[src/rtl/spi_slave.sv]
// spi_slave: byte-oriented SPI responder. SPI_CLK/SPI_CSN/SPI_MOSI are
// oversampled in the PCLK domain. Words shift MSB first. A one-word TX
// holding register and an RX strobe form the byte interface.
module spi_slave #(
  parameter logic [1:0]        SPI_MODE   = 2'd3,
  parameter int unsigned       DWIDTH     = 8,
  parameter logic [DWIDTH-1:0] TX_DEFAULT = '1
) (
  input  logic              PCLK,
  input  logic              PRESET,
  input  logic [DWIDTH-1:0] DATA_BYTE_IN,
  input  logic              TX_DV,
  output logic              TX_READY,
  output logic              TX_UNDERRUN,
  output logic              RX_DV,
  output logic [DWIDTH-1:0] DATA_BYTE_OUT,
  input  logic              SPI_CLK,
  input  logic              SPI_CSN,
  input  logic              SPI_MOSI,
  output logic              SPI_MISO,
  output logic              SPI_MISO_OE
);

  localparam logic        CPOL = SPI_MODE[1];
  localparam logic        CPHA = SPI_MODE[0];
  localparam int unsigned CNTW = (DWIDTH > 1) ? $clog2(DWIDTH) : 1;

  typedef enum logic [1:0] {RESYNC, IDLE, ACTIVE} state_t;

  state_t            state, next_state;
  logic              sclk_meta, sclk_sync, sclk_d;
  logic              csn_meta, csn_sync, csn_d;
  logic              mosi_meta, mosi_sync;
  logic [1:0]        flush_cnt;
  logic [CNTW-1:0]   bit_cnt;
  logic [DWIDTH-1:0] rx_shift, tx_shift, hold;
  logic              full;
  logic              start, active_sel, load, write;
  logic              lead_edge, trail_edge, sample_edge, shift_edge, csn_fall;

  // Input synchronisers plus one extra stage on SCLK/CSN for edge detection.
  always_ff @(posedge PCLK) begin
    if (PRESET) begin
      sclk_meta <= CPOL;
      sclk_sync <= CPOL;
      sclk_d    <= CPOL;
      csn_meta  <= 1'b1;
      csn_sync  <= 1'b1;
      csn_d     <= 1'b1;
      mosi_meta <= 1'b0;
      mosi_sync <= 1'b0;
    end else begin
      sclk_meta <= SPI_CLK;
      sclk_sync <= sclk_meta;
      sclk_d    <= sclk_sync;
      csn_meta  <= SPI_CSN;
      csn_sync  <= csn_meta;
      csn_d     <= csn_sync;
      mosi_meta <= SPI_MOSI;
      mosi_sync <= mosi_meta;
    end
  end

  assign lead_edge   = (sclk_d == CPOL) && (sclk_sync != CPOL);
  assign trail_edge  = (sclk_d != CPOL) && (sclk_sync == CPOL);
  assign sample_edge = CPHA ? trail_edge : lead_edge;
  assign shift_edge  = CPHA ? lead_edge : trail_edge;
  assign csn_fall    = csn_d & ~csn_sync;
  assign active_sel  = (state == ACTIVE) && !csn_sync;

  // State register, plus a flush counter so RESYNC only trusts csn_sync once
  // the reset values have drained out of the synchroniser (otherwise a CSN
  // that was already low would look like a fresh falling edge).
  always_ff @(posedge PCLK) begin
    if (PRESET) begin
      state     <= RESYNC;
      flush_cnt <= '0;
    end else begin
      state <= next_state;
      if (flush_cnt != 2'd2) flush_cnt <= flush_cnt + 2'd1;
    end
  end

  // Next-state logic; start marks the IDLE->ACTIVE transition.
  always_comb begin
    next_state = state;
    start      = 1'b0;
    case (state)
      RESYNC: if (flush_cnt == 2'd2 && csn_sync) next_state = IDLE;
      IDLE: begin
        if (csn_fall) begin
          next_state = ACTIVE;
          start      = 1'b1;
        end
      end
      ACTIVE: if (csn_sync) next_state = IDLE;
      default: next_state = RESYNC;
    endcase
  end

  assign load  = (!CPHA && start) || (active_sel && shift_edge && bit_cnt == '0);
  assign write = TX_DV & ~full;

  // TX holding register and output shifter.
  always_ff @(posedge PCLK) begin
    if (PRESET) begin
      hold        <= '0;
      full        <= 1'b0;
      tx_shift    <= '0;
      TX_UNDERRUN <= 1'b0;
    end else begin
      TX_UNDERRUN <= load & ~full;
      if (write) hold <= DATA_BYTE_IN;
      full <= load ? write : (full | write);
      if (load) tx_shift <= full ? hold : TX_DEFAULT;
      else if (active_sel && shift_edge) tx_shift <= tx_shift << 1;
    end
  end

  // Receive shifter, bit counter and RX strobe.
  always_ff @(posedge PCLK) begin
    if (PRESET) begin
      bit_cnt       <= '0;
      rx_shift      <= '0;
      DATA_BYTE_OUT <= '0;
      RX_DV         <= 1'b0;
    end else begin
      RX_DV <= 1'b0;
      if (!active_sel) begin
        bit_cnt <= '0;
      end else if (sample_edge) begin
        rx_shift <= {rx_shift[DWIDTH-2:0], mosi_sync};
        if (bit_cnt == CNTW'(DWIDTH-1)) begin
          bit_cnt       <= '0;
          DATA_BYTE_OUT <= {rx_shift[DWIDTH-2:0], mosi_sync};
          RX_DV         <= 1'b1;
        end else begin
          bit_cnt <= bit_cnt + CNTW'(1);
        end
      end
    end
  end

  assign SPI_MISO    = tx_shift[DWIDTH-1];
  assign SPI_MISO_OE = (state == ACTIVE);
  assign TX_READY    = ~full;

endmodule

[config.mk]
export PLATFORM = asap7
export DESIGN_NAME = spi_slave
export DESIGN_NICKNAME = d
export VERILOG_FILES = /design/src/rtl/spi_slave.sv
export SDC_FILE = /design/constraint.sdc
export NUM_CORES = 1
export LEC_CHECK = 0
export ABC_AREA = 1
export BUFFER_PORTS_ARGS = -buffer_cell BUFx2_ASAP7_75t_R
export CORE_ASPECT_RATIO = 1.4
export CORE_MARGIN = 1
export CORE_UTILIZATION = 53
export CORNER = BC
export DETAILED_ROUTE_END_ITERATION = 10
export PLACE_DENSITY_LB_ADDON = 0.12
export SETUP_SLACK_MARGIN = 5.0
export SLEW_MARGIN = 0
export SYNTH_ARGS = -nofsm -noshare
export SYNTH_HDL_FRONTEND = slang
export SYNTH_SLANG_ARGS = --single-unit
[constraint.sdc]
# times in ps, capacitances in fF
create_clock -name PCLK -period 140 [get_ports PCLK]
set_input_delay 21 -clock PCLK [delete_from_list [all_inputs] [get_ports PCLK]]
set_output_delay 21 -clock PCLK [all_outputs]
set_load 3 [all_outputs]
Word level (Yosys, flattened, before mapping) --
Cells that the tools add are included. Widths: inputs -> output; s select.
Operators by class: add/sub/neg operators 2, bitwise gates (word level) 10, equal/unequal tests 8, multiplexer cells 10, reduce and logical (&&, ||, !) cells 15
Operator list (count):
- $mux 8 | 3
- $logic_and 1x1->1 | 6
- $mux 2 | 3
- $ne 2x2->1 const B | 3
- $not 1->1 | 6
- $pmux 2 s3 | 1
- $reduce_and 3->1 | 2
- $eq 2x2->1 const B | 2
- $add 3x1->3 const B | 1
- $and 1x1->1 | 3
- $eq 3x3->1 const B | 1
- $logic_not 3->1 | 1
- $mux 3 | 1
- $reduce_or 3->1 | 1
- $add 2x1->2 const B | 1
- $eq 2x1->1 const B | 1
- $logic_not 2->1 | 1
- $mux 1 | 2
- $ne 2x1->1 const B | 1
- $reduce_and 2->1 | 1
- $reduce_bool 2->1 | 1
- $reduce_or 2->1 | 1
- $logic_not 1->1 | 1
- $or 1x1->1 | 1
Storage, ports and cells: register bits after elaboration 49, output and inout port bits 13, input port bits 14, word-level logic and storage cells 63

Logic depth before layout (Yosys ltp) --
Gate-level depths: netlist (run 1).
depth in word-level cells 5, gate-level depth with buffers 7, gate-level depth less buffers 6

Worst setup path after synthesis (run 1) --
No wires, ideal clock.
kind register to register, start register sclk_sync, end register TX_UNDERRUN, cell stages (with the launch flop) 7, path slack -16.5 ps, arrival 141.1 ps, setup time 15.4 ps, buffers on the path 1, period minus slack after synthesis 156.5 ps, required time 124.6 ps, cell sequence DFFHQNx1 > INVx3 > NOR2x2 > INVx1 > NOR2x2 > BUFx12f > AND4x2
Between the ends: cells in the longest elaborated chain, start to end 5
Ends and longest elaborated chain:
- start, declared | line 31 | logic sclk_meta, sclk_sync, sclk_d;
- start signal, assigned | line 54 | sclk_sync <= sclk_meta;
- $not 1->1 | line 64 | assign lead_edge = (sclk_d == CPOL) && (sclk_sync != CPOL);
- $logic_and 1x1->1 | line 64
- $logic_and 1x1->1 (2 in a row) | line 101 | assign load = (!CPHA && start) || (active_sel && shift_edge && bit_cnt == '0);
- $and 1x1->1 | line 112 | TX_UNDERRUN <= load & ~full;
- end signal, assigned | line 112
- end, declared | line 14 | output logic TX_UNDERRUN,
No other way between the ends. A chain may end at the register's enable or synchronous reset.

Worst setup path after layout (run 1) --
start register state[0], end output port SPI_MISO_OE
Between the ends: cells in the longest elaborated chain, start to end 1
Ends and longest elaborated chain:
- start, declared | line 30 | state_t state, next_state;
- start signal, assigned | line 79 | state <= next_state;
- $eq 2x2->1 | line 145 | assign SPI_MISO_OE = (state == ACTIVE);
- end, declared | line 21 | output logic SPI_MISO_OE
No other way between the ends.

==> key figures, run 1 <==
Drt
  • Via count: 2138
  • Routed len/inst: 1.33 microns
  • Via/cell ratio: between 5 and 6
  • Total wire length: 525 microns
  • Routed Antenna Nets: 0
  • Max layer used: M5
  • First DRT Iteration DRCs: 21
  • Wl on M2: 186 microns
  • DR pass1 iterations: 2
  • Detail Route M3 WL: 301 microns
  • WL M4: 15 microns
  • DRC violations left: 0

Clocking
  • CTS Buf Count: 5
  • H-Tree Depth: 2
  • Clock sink count: 49
  • Max Root-Sink Buffers: 2
  • Clock Tree Root: BUFx2
  • CTS tree: built
  • Reg clk slew, reported paths: 32 ps
  • Clock Latency Late Sink: 42 ps

Floorplanning
  • Rows: 34
  • Die Footprint: 98.9 sq um
  • Die H: 11.4 microns
  • Core area: 61.0 sq um
  • Die W: roughly 8.7 microns
  • Initial core utilization: between 50% and 60%
  • Boundary Pins: 27

Critical path
  • CP Max Fanout: 2
  • CP Class: reg2out
  • Worst path buffer plus inverter count: 4
  • Crit-path leading delay family: buffers and inverters
  • Worst endpoint required time: 119 ps
  • Setup crit start: state[0]
  • CP most frequent cell: BUFx3
  • Reg-to-reg critical path startpoint: state[0]
  • Crit path arrival time: 141 ps
  • Max incr delay on CP: 43 ps
  • CP endpoint kind: primary output
  • Slowest cell on crit path: DFFHQNx1
  • Worst-path cell chain: BUFx3 -> INVx3 -> NOR2x2 -> BUFx3 -> BUFx6f
  • CP Launch Type: register

Placement
  • Port buffer count: 26
  • DP Cell Count: 360
  • Cell area after placement: 39.2 sq um
  • Routability cong.: 0.518
  • DP Wirelength: 378 microns

Cells and area
  • Area of the multi-input gates: between 15 and 20 sq um
  • Post-layout nets: 341
  • Post-route cell area: 43.7 sq um
  • Syn-to-layout area delta: 31.4%
  • Final Core Density: a little under three quarters
  • ANT cells: 0
  • Share of cells above drive strength 1: 43.7%
  • Post-route non-filler standard cell count: a little under 400
  • Commonest non-fill, non-tap cell in the layout: DFFHQNx1
  • Most frequent cells in the layout: DFFHQNx1 (46), BUFx2 (37), BUFx3 (34)
  • Fillers: 348
  • FF/Latch Area: ~14 sq um

Power
  • Total power: about 970 uW
  • Switching Share: about a quarter
  • Sequential cell fraction of total power: 57.7%
  • VDD IR-drop max: 8.17 mV
  • Clk network pwr share: 27.5%
  • Psw: 250 uW
  • Lkg Pwr: around 0.030 uW
  • Pint: 720 uW
  • Pwr/cell area: roughly 22000 nW/um^2
  • Combinational group share of total power: 14.8%

Logic synthesis
  • Post-synth top flop: DFFHQNx1
  • Syn avg cell area: 0.135 sq um
  • Sequential-to-total area share from yosys stat: between 40% and 50%
  • FFs w/ async S/R, synth: 0%
  • Synth warn: 1
  • Cell variety after synth: 24
  • Mapped Area: 33.3 sq um
  • FF+latch count, synth: slightly below 50
  • Post-synthesis net count: 260
  • Synthesized instance count: 246

Flow run
  • MaxCap Viol Count: 0

GRT
  • First-pass GRT wire length: slightly below 900 microns
  • Largest net degree at the start of global routing: 25
  • Global route overflow: 0
  • Vias in the first global route: 2208
  • Tot GR Track Use: 6.99%

STA
  • Sum Neg Setup Slack: -210 ps
  • Final min period: 162 ps
  • Max frequency: 6190 MHz
  • Slew @ Worst Pin: 50.2 ps
  • Period Utilization, post-route: 115%
  • Relative slew slack: a little over four fifths
  • Final Hold Fails: 0
  • # setup viols final: 23
  • Clock Skew: roughly 5 ps
  • Worst Setup Slack, final: -21.7 ps
  • Max Transition Viols Final: 0
  • RSZ-0062 raised after global routing: true

Status
  • Failing checks: negative setup slack
  • Status: finished, violations left

Hold path
  • Hold Path Class: in2reg
  • Hold_sp: SPI_CLK
-- power by group through the flow --
stage,sequential [uW],combinational [uW],clock (uW)
2_1_floorplan,582,84.4,0
3_3_place_gp,581,112,0
3_5_place_dp,581,113,0
4_1_cts,559,132,274
5_1_grt,561,149,285
6_report,559,143,267
-- synth_stat cells, types with 2 or more instances --
cell type  count  share of area [%]
BUFx6f         4                1.8
DFFHQNx1      49                 43
OAI21x1       18                6.3
AO21x1        10                2.6
OR2x2          3               0.79
NAND2x1       25                6.6
NOR2x2         6                2.6
INVx1         35                4.6
AOI21x1       27                9.5
BUFx2          5                1.1
NAND3x1       11                5.3
OA211x2        9                3.2
INVx2          4               0.70
AND2x2         2               0.53
NOR2x1        27                7.1
AND3x1         3               0.79
-- worst paths after layout --
kind / depth (start not counted) / slack [ps] / end
worst max-delay path: 5 / -22 / SPI_MISO_OE
worst min-delay path: 3 / 2 / sclk_meta
worst max register to register: 8 / -19 / DATA_BYTE_OUT[4]
worst min register to register: 1 / 32 / sclk_sync
-- kinds of logic (layout without fill, tap and decap cells) --
kind of cell              Yosys count  in the layout  share of synthesized area [%]
and+or+nand+nor                    79             81                           24.9
AOI/OAI and AO/OA                  65             65                           21.9
buffers and inverters              52            131                           9.77
DFF                                49             49                           42.9
xor gates and xnor gates            1              1                          0.482
-- worst reg2reg max path, stage by stage (launching register included) --
cell and delay, ps:
DFFHQNx1 43, BUFx3 18, INVx3 7, NOR2x2 7, BUFx3 14, BUFx6f 13, NAND3x2 25, OAI21x1 13
AOI21x1 10
-- state kept, by name, summed over array words and instances, names as in the netlist --
signal         flops
sclk_sync          1
csn_sync           1
sclk_d             1
csn_meta           1
bit_cnt            3
rx_shift           7
csn_d              1
mosi_meta          1
state              2
RX_DV              1
mosi_sync          1
full               1
TX_UNDERRUN        1
flush_cnt          2
DATA_BYTE_OUT      8
hold               8
sclk_meta          1
tx_shift           8
-- per-layer routing --
layer | vias up | track usage [%]
M1 | 937 | -
M2 | 1128 | 12.2
M3 | 48 | 16.8
M4 | 25 | 1.77
M5 | 0 | 2.83
M6 | 0 | 0
M7 | - | 0
-- layout make-up --
class / count / area share (%)
Clock buffer: 6 / 1.37
Sequential cell: 49 / 32.8
Inverter: 40 / 4.57
Multi-Input combinational cell: 147 / 38.4
Timing Repair Buffer: 84 / 18.1
Tap cell: 68 / 4.53
Clock inverter: 1 / 0.167
-- timing repair --
item | 4_1_cts | 5_1_grt
gates cloned | 1 | 1
setup buffers | 6 | 6
gates resized for setup | 16 | 25
hold buffers | 12 | 2
pin swaps | 18 | 18
endpoints found under the hold margin | 11 | 2
setup endpoints to repair | 26 | 40
-- metrics by stage --
stage                     hold WS [ps]  worst slack (ps)
final                             1.99             -21.7
after floorplan                   23.2             -13.4
after global routing           0.00119             -29.2
after detailed placement          32.1             -10.3
after global placement            32.0             -9.44
after CTS                        0.290             -23.3
Power figures use the tool's default switching activity.
==> run 2: changes to the inputs <==
Settings changed: CORE_UTILIZATION 53 to 54, CTS_BUF_LIST set to BUFx4_ASAP7_75t_R BUFx8_ASAP7_75t_R.
==> key figures, run 2 (synthesis results as in run 1) <==
Power
  • Clk network pwr share: 30.4% (was 27.5%)
  • Psw: 258 uW (was 250 uW)
  • Pint: 740 uW (was 720 uW)
  • Switching Share: 25.8% (was 25.7%)
  • Sequential cell fraction of total power: 55.9% (was 57.7%)
  • Combinational group share of total power: 13.7% (was 14.8%)
  • VDD IR-drop max: 8.72 mV (was 8.17 mV)
  • Lkg Pwr: 0.0290 uW (was 0.0297 uW)
  • Pwr/cell area: 23300 nW/um^2 (was 22200 nW/um^2)

Clocking
  • CTS Buf Count: 5 (unchanged)
  • Clock Latency Late Sink: 44 ps (was 42 ps)
  • H-Tree Depth: 2 (unchanged)
  • Max Root-Sink Buffers: 2 (unchanged)
  • Reg clk slew, reported paths: 21 ps (was 32 ps)
  • CTS tree: built (unchanged)
  • Clock Tree Root: BUFx4 (was BUFx2)
  • Clock sink count: 49 (unchanged)

GRT
  • Vias in the first global route: 2255 (was 2208)
  • Global route overflow: 0 (unchanged)
  • Largest net degree at the start of global routing: 20 (was 25)
  • First-pass GRT wire length: 923 microns (was 885 microns)
  • Tot GR Track Use: 7.30% (was 6.99%)

STA
  • Worst Setup Slack, final: -21.8 ps (was -21.7 ps)
  • WHS: 1.52 ps (was 1.99 ps)
  • Clock Skew: 3.78 ps (was 5.08 ps)
  • Final min period: 162 ps (about the same)
  • Max frequency: 6180 MHz (was 6190 MHz)
  • Period Utilization, post-route: 116% (was 115%)
  • Slew @ Worst Pin: 56.7 ps (was 50.2 ps)
  • RSZ-0062 raised after global routing: true (unchanged)
  • Relative slew slack: 82.3% (was 84.3%)
  • Final Hold Fails: 0 (unchanged)
  • Max Transition Viols Final: 0 (unchanged)
  • # setup viols final: 21 (was 23)

Drt
  • DRC violations left: 0 (unchanged)
  • First DRT Iteration DRCs: 10 (was 21)
  • DR pass1 iterations: 3 (was 2)
  • Via/cell ratio: 5.48 (was 5.41)
  • Routed len/inst: 1.33 microns (about the same)
  • Routed Antenna Nets: 0 (unchanged)
  • Via count: 2127 (was 2138)
  • Total wire length: 515 microns (was 525 microns)

Cells and area
  • Share of cells above drive strength 1: 42.2% (was 43.7%)
  • Most frequent cells in the layout: DFFHQNx1 (46), BUFx2 (34), BUFx3 (28) (was DFFHQNx1 (46), BUFx2 (37), BUFx3 (34))
  • ANT cells: 0 (unchanged)
  • Syn-to-layout area delta: 28.9% (was 31.4%)
  • Commonest non-fill, non-tap cell in the layout: DFFHQNx1 (unchanged)
  • Post-layout nets: 333 (was 341)
  • FF/Latch Area: 14.3 sq um (unchanged)
  • Area of the multi-input gates: 16.3 sq um (was 16.8 sq um)
  • Largest registers: DATA_BYTE_OUT: 8 flops, hold: 8 flops, tx_shift: 8 flops (unchanged)
  • Fillers: 331 (was 348)
  • Final Core Density: 70.9% (was 71.7%)
  • Post-route non-filler standard cell count: 388 (was 395)

Status
  • Failing checks: negative setup slack (unchanged)
  • Status: finished, violations left (unchanged)

Floorplanning
  • Boundary Pins: 27 (unchanged)
  • Core area: 60.5 sq um (was 61.0 sq um)
  • Die H: 11.3 microns (was 11.4 microns)
  • Rows: 34 (unchanged)
  • Initial core utilization: 55.0% (was 54.6%)
  • Die W: 8.63 microns (was 8.70 microns)
  • Die Footprint: 97.5 sq um (was 98.9 sq um)

Critical path
  • Slowest cell on crit path: DFFHQNx1 (unchanged)
  • CP most frequent cell: BUFx3 (unchanged)
  • Crit path arrival time: 141 ps (about the same)
  • CP Max Fanout: 2 (unchanged)
  • Flop-to-flop setup slack: -7 ps (was -19 ps)
  • Worst endpoint required time: 119 ps (about the same)
  • CP Launch Type: register (unchanged)
  • Worst-path cell chain: BUFx3 -> INVx3 -> NOR2x2 -> BUFx3 -> BUFx6f (unchanged)
  • Max incr delay on CP: 41 ps (was 43 ps)
  • CP Class: reg2out (unchanged)
  • CP endpoint kind: primary output (unchanged)

Placement
  • DP Cell Count: 356 (was 360)
  • Port buffer count: 26 (unchanged)
  • Routability cong.: 0.556 (was 0.518)
  • DP Wirelength: 374 microns (was 378 microns)

Hold path
  • Hold Path Class: in2reg (unchanged)

Flow run
  • MaxCap Viol Count: 0 (unchanged)
## run 2: cell count changes in the layout (fill, tap and decap cells not counted), moves of 2 or more
cell    before  now
BUFx4        0    5
NOR2x2      13   10
BUFx3       34   28
BUFx2       37   34
NOR2x1      21   23
BUFx6f      18   15
## run 2: area by class of cell
class	instances	area share, %
flip-flops and latches	49	33.4
multi-input cells	145	38.1
repair buffers	78	17.2
clock inverters	2	0.374
well taps	68	4.62
clock buffers	6	1.60
inverters	40	4.69
## run 2: worst paths after layout
check / startpoint / cells after the start / end
worst max-delay path: state[0] / 5 / SPI_MISO_OE
worst min-delay path: SPI_CLK / 3 / sclk_meta
worst max register to register: state[1] / 7 / rx_shift[3]
worst min register to register: csn_meta / 1 / csn_sync
## run 2: worst max-delay path, delay by kind of cell, from the launching register on
kind	cells	cell delay, ps
buf+inv	4	50
simple gates	1	7
flops	1	41
## run 2: power by group through the flow
| stage | combinational, uW | clock, uW | sequential, uW |
|---|---|---|---|
| after floorplan | 84.4 | 0 | 582 |
| after global placement | 113 | 0 | 581 |
| after detailed placement | 113 | 0 | 582 |
| after CTS | 136 | 307 | 558 |
| after global routing | 143 | 319 | 559 |
| final | 137 | 303 | 558 |
## run 2: what timing repair did
action                     CTS  global route
setup buffers                9             2
setup endpoints to repair   25            34
hold buffers                12             1
resized for setup           23            11
hold endpoints to repair    11             1
gates cloned                 1             0
pin swaps                   19             7
## run 2: per-layer routing
metal	wire length [microns]	GRT usage (%)	vias up
M1	-	-	919
M2	176	13.1	1127
M3	294	17.3	55
M4	20	1.88	26
M5	23	2.85	0
M6	0	0	0
M7	0	0	-
## run 2: per-stage QoR
step                total power (uW)  setup TNS [ps]  setup slack [ps]  cell area (sq um)
finish                           997            -102             -21.8               42.9
global route                    1020            -242             -26.1               42.9
CTS                             1000           -76.6             -22.4               42.5
detailed placement               694            -105             -8.96               39.0
global placement                 694            -101             -8.81               39.0
floorplan                        667            -201             -13.4               33.7
==> run 3: changes to the inputs <==
Settings changed: CTS_BUF_LIST BUFx4_ASAP7_75t_R BUFx8_ASAP7_75t_R to BUFx2_ASAP7_75t_R BUFx4_ASAP7_75t_R BUFx8_ASAP7_75t_R.
==> key figures, run 3 (synthesis results as in run 1) <==
Status
  • Status: finished, violations left (unchanged)
  • Failing checks: negative setup slack (unchanged)

Critical path
  • Worst endpoint required time: 119 ps (about the same)
  • Flop-to-flop setup slack: -22 ps (was -7 ps)
  • FF-to-FF End: DATA_BYTE_OUT[5] (was rx_shift[3])
  • Reg-to-reg critical path startpoint: state[1] (unchanged)
  • Reg2Reg Depth: 8 (was 7)
  • Crit path arrival time: 143 ps (was 141 ps)
  • CP Class: reg2out (unchanged)
  • CP endpoint kind: primary output (unchanged)
  • Setup crit start: state[0] (unchanged)
  • CP Launch Type: register (unchanged)
  • CP Max Fanout: 2 (unchanged)

Power
  • VDD IR-drop max: 5.88 mV (was 8.72 mV)
  • Combinational group share of total power: 14.3% (was 13.7%)
  • Sequential cell fraction of total power: 57.8% (was 55.9%)
  • Total power: 967 uW (was 997 uW)
  • Clk network pwr share: 27.8% (was 30.4%)
  • Lkg Pwr: 0.0320 uW (was 0.0290 uW)
  • Psw: 261 uW (was 258 uW)
  • Pint: 706 uW (was 740 uW)
  • Pwr/cell area: 21400 nW/um^2 (was 23300 nW/um^2)
  • Switching Share: 27.0% (was 25.8%)

Flow run
  • MaxCap Viol Count: 0 (unchanged)

GRT
  • Vias in the first global route: 2248 (was 2255)
  • Tot GR Track Use: 7.40% (was 7.30%)
  • First-pass GRT wire length: 937 microns (was 923 microns)
  • Global route overflow: 0 (unchanged)
  • Largest net degree at the start of global routing: 20 (unchanged)

Drt
  • Detail Route M3 WL: 318 microns (was 294 microns)
  • First DRT Iteration DRCs: 23 (was 10)
  • Via count: 2165 (was 2127)
  • Routed len/inst: 1.39 microns (was 1.33 microns)
  • WL M4: 23 microns (was 20 microns)
  • Routed Antenna Nets: 0 (unchanged)
  • Via/cell ratio: 5.45 (was 5.48)
  • DRC violations left: 0 (unchanged)
  • Wl on M2: 186 microns (was 176 microns)
  • DR pass1 iterations: 4 (was 3)
  • Total wire length: 552 microns (was 515 microns)
  • Max layer used: M5 (unchanged)

Cells and area
  • ANT cells: 0 (unchanged)
  • Largest registers: DATA_BYTE_OUT: 8 flops, hold: 8 flops, tx_shift: 8 flops (unchanged)
  • Share of cells above drive strength 1: 46.5% (was 42.2%)
  • Post-layout nets: 342 (was 333)
  • Syn-to-layout area delta: 35.8% (was 28.9%)
  • Fillers: 309 (was 331)
  • Most frequent cells in the layout: DFFHQNx1 (46), BUFx3 (35), BUFx2 (33) (was DFFHQNx1 (46), BUFx2 (34), BUFx3 (28))
  • Commonest non-fill, non-tap cell in the layout: DFFHQNx1 (unchanged)
  • Post-route cell area: 45.2 sq um (was 42.9 sq um)

Floorplanning
  • Die H: 11.3 microns (unchanged)
  • Rows: 34 (unchanged)
  • Core area: 60.5 sq um (unchanged)
  • Die Footprint: 97.5 sq um (unchanged)
  • Die W: 8.63 microns (unchanged)
  • Boundary Pins: 27 (unchanged)
  • Initial core utilization: 55.0% (unchanged)

Hold path
  • Hold_sp: SPI_CLK (unchanged)
  • Worst Hold End: sclk_meta (unchanged)
  • Hold Path Class: in2reg (unchanged)
  • Hold path cells: 3 (unchanged)

Clocking
  • Clock sink count: 49 (unchanged)
  • Clock Tree Root: BUFx2 (was BUFx4)
  • Clock Latency Late Sink: 43 ps (was 44 ps)
  • Reg clk slew, reported paths: 34 ps (was 21 ps)
  • CTS Buf Count: 5 (unchanged)
  • H-Tree Depth: 2 (unchanged)
  • CTS tree: built (unchanged)
  • Max Root-Sink Buffers: 2 (unchanged)

STA
  • Final min period: 164 ps (was 162 ps)
  • Max Transition Viols Final: 0 (unchanged)
  • Period Utilization, post-route: 117% (was 116%)
  • RSZ-0062 raised after global routing: true (unchanged)
  • Slew @ Worst Pin: 56.1 ps (was 56.7 ps)
  • # setup viols final: 28 (was 21)
  • Relative slew slack: 82.5% (was 82.3%)
  • Clock Skew: 4.65 ps (was 3.78 ps)
  • Final Hold Fails: 0 (unchanged)
  • Max frequency: 6090 MHz (was 6180 MHz)
  • Worst Setup Slack, final: -24.3 ps (was -21.8 ps)

Placement
  • DP Wirelength: 374 microns (unchanged)
  • Port buffer count: 26 (unchanged)
  • Cell area after placement: 39.0 sq um (unchanged)
  • Routability cong.: 0.556 (unchanged)
-- run 3: metrics by stage --
step / setup TNS [ps] / setup WS, ps / std cells / util (%) / hold WS [ps]
2_1_floorplan: -201 / -13.4 / 246 / - / 23.2
3_3_place_gp: -101 / -8.81 / 356 / 64.5 / 30.6
3_5_place_dp: -105 / -8.96 / 356 / 64.5 / 30.9
4_1_cts: -180 / -24.0 / 389 / 70.6 / 0.988
5_1_grt: -598 / -31.1 / 397 / 74.7 / -0.182
6_report: -446 / -24.3 / 397 / 74.7 / 1.24
-- run 3: timing repair --
| action | in CTS | in global routing |
|---|---|---|
| setup endpoints to repair | 26 | 40 |
| pin swaps | 22 | 8 |
| hold buffers | 12 | 1 |
| cloned | 1 | 0 |
| hold endpoints to repair | 11 | 1 |
| setup buffers | 12 | 7 |
| gates resized for setup | 21 | 34 |
-- run 3: power by group through the flow --
stage / clock network (uW) / registers, uW / logic [uW]
2_1_floorplan: 0 / 582 / 84.4
3_3_place_gp: 0 / 581 / 113
4_1_cts: 272 / 559 / 136
5_1_grt: 284 / 561 / 145
6_report: 269 / 559 / 139
3_5_place_dp: 0 / 582 / 113
-- run 3: cell type report --
cell class	count	area, sq um	share of cell area (%)
Inverter	40	2.04	4.52
Clock buffer	6	0.539	1.19
Multi-Input combinational cell	145	17.3	38.3
Sequential cell	49	14.3	31.7
Tap cell	68	1.98	4.39
Clock inverter	2	0.160	0.355
Timing Repair Buffer	87	8.81	19.5
-- run 3: critical path, stage by stage, from the launching register on --
cell and delay [ps]:
DFFHQNx1 43, BUFx3 18, INVx3 6, NOR2x2 7
BUFx3 14, BUFx6f 12
-- run 3: layer usage --
metal / GRT usage, % / vias up
M7: 0 / -
M6: 0 / 0
M5: 2.85 / 0
M4: 2.13 / 26
M3: 17.4 / 59
M2: 13.3 / 1149
M1: - / 931
-- run 3: how the worst max path moves through the flow --
stage                       endpoint  cells after the start
global placement    DATA_BYTE_OUT[4]                      6
finish                   SPI_MISO_OE                      5
global route             SPI_MISO_OE                      5
detailed placement  DATA_BYTE_OUT[5]                      6
CTS                      SPI_MISO_OE                      5
floorplan                rx_shift[2]                      7
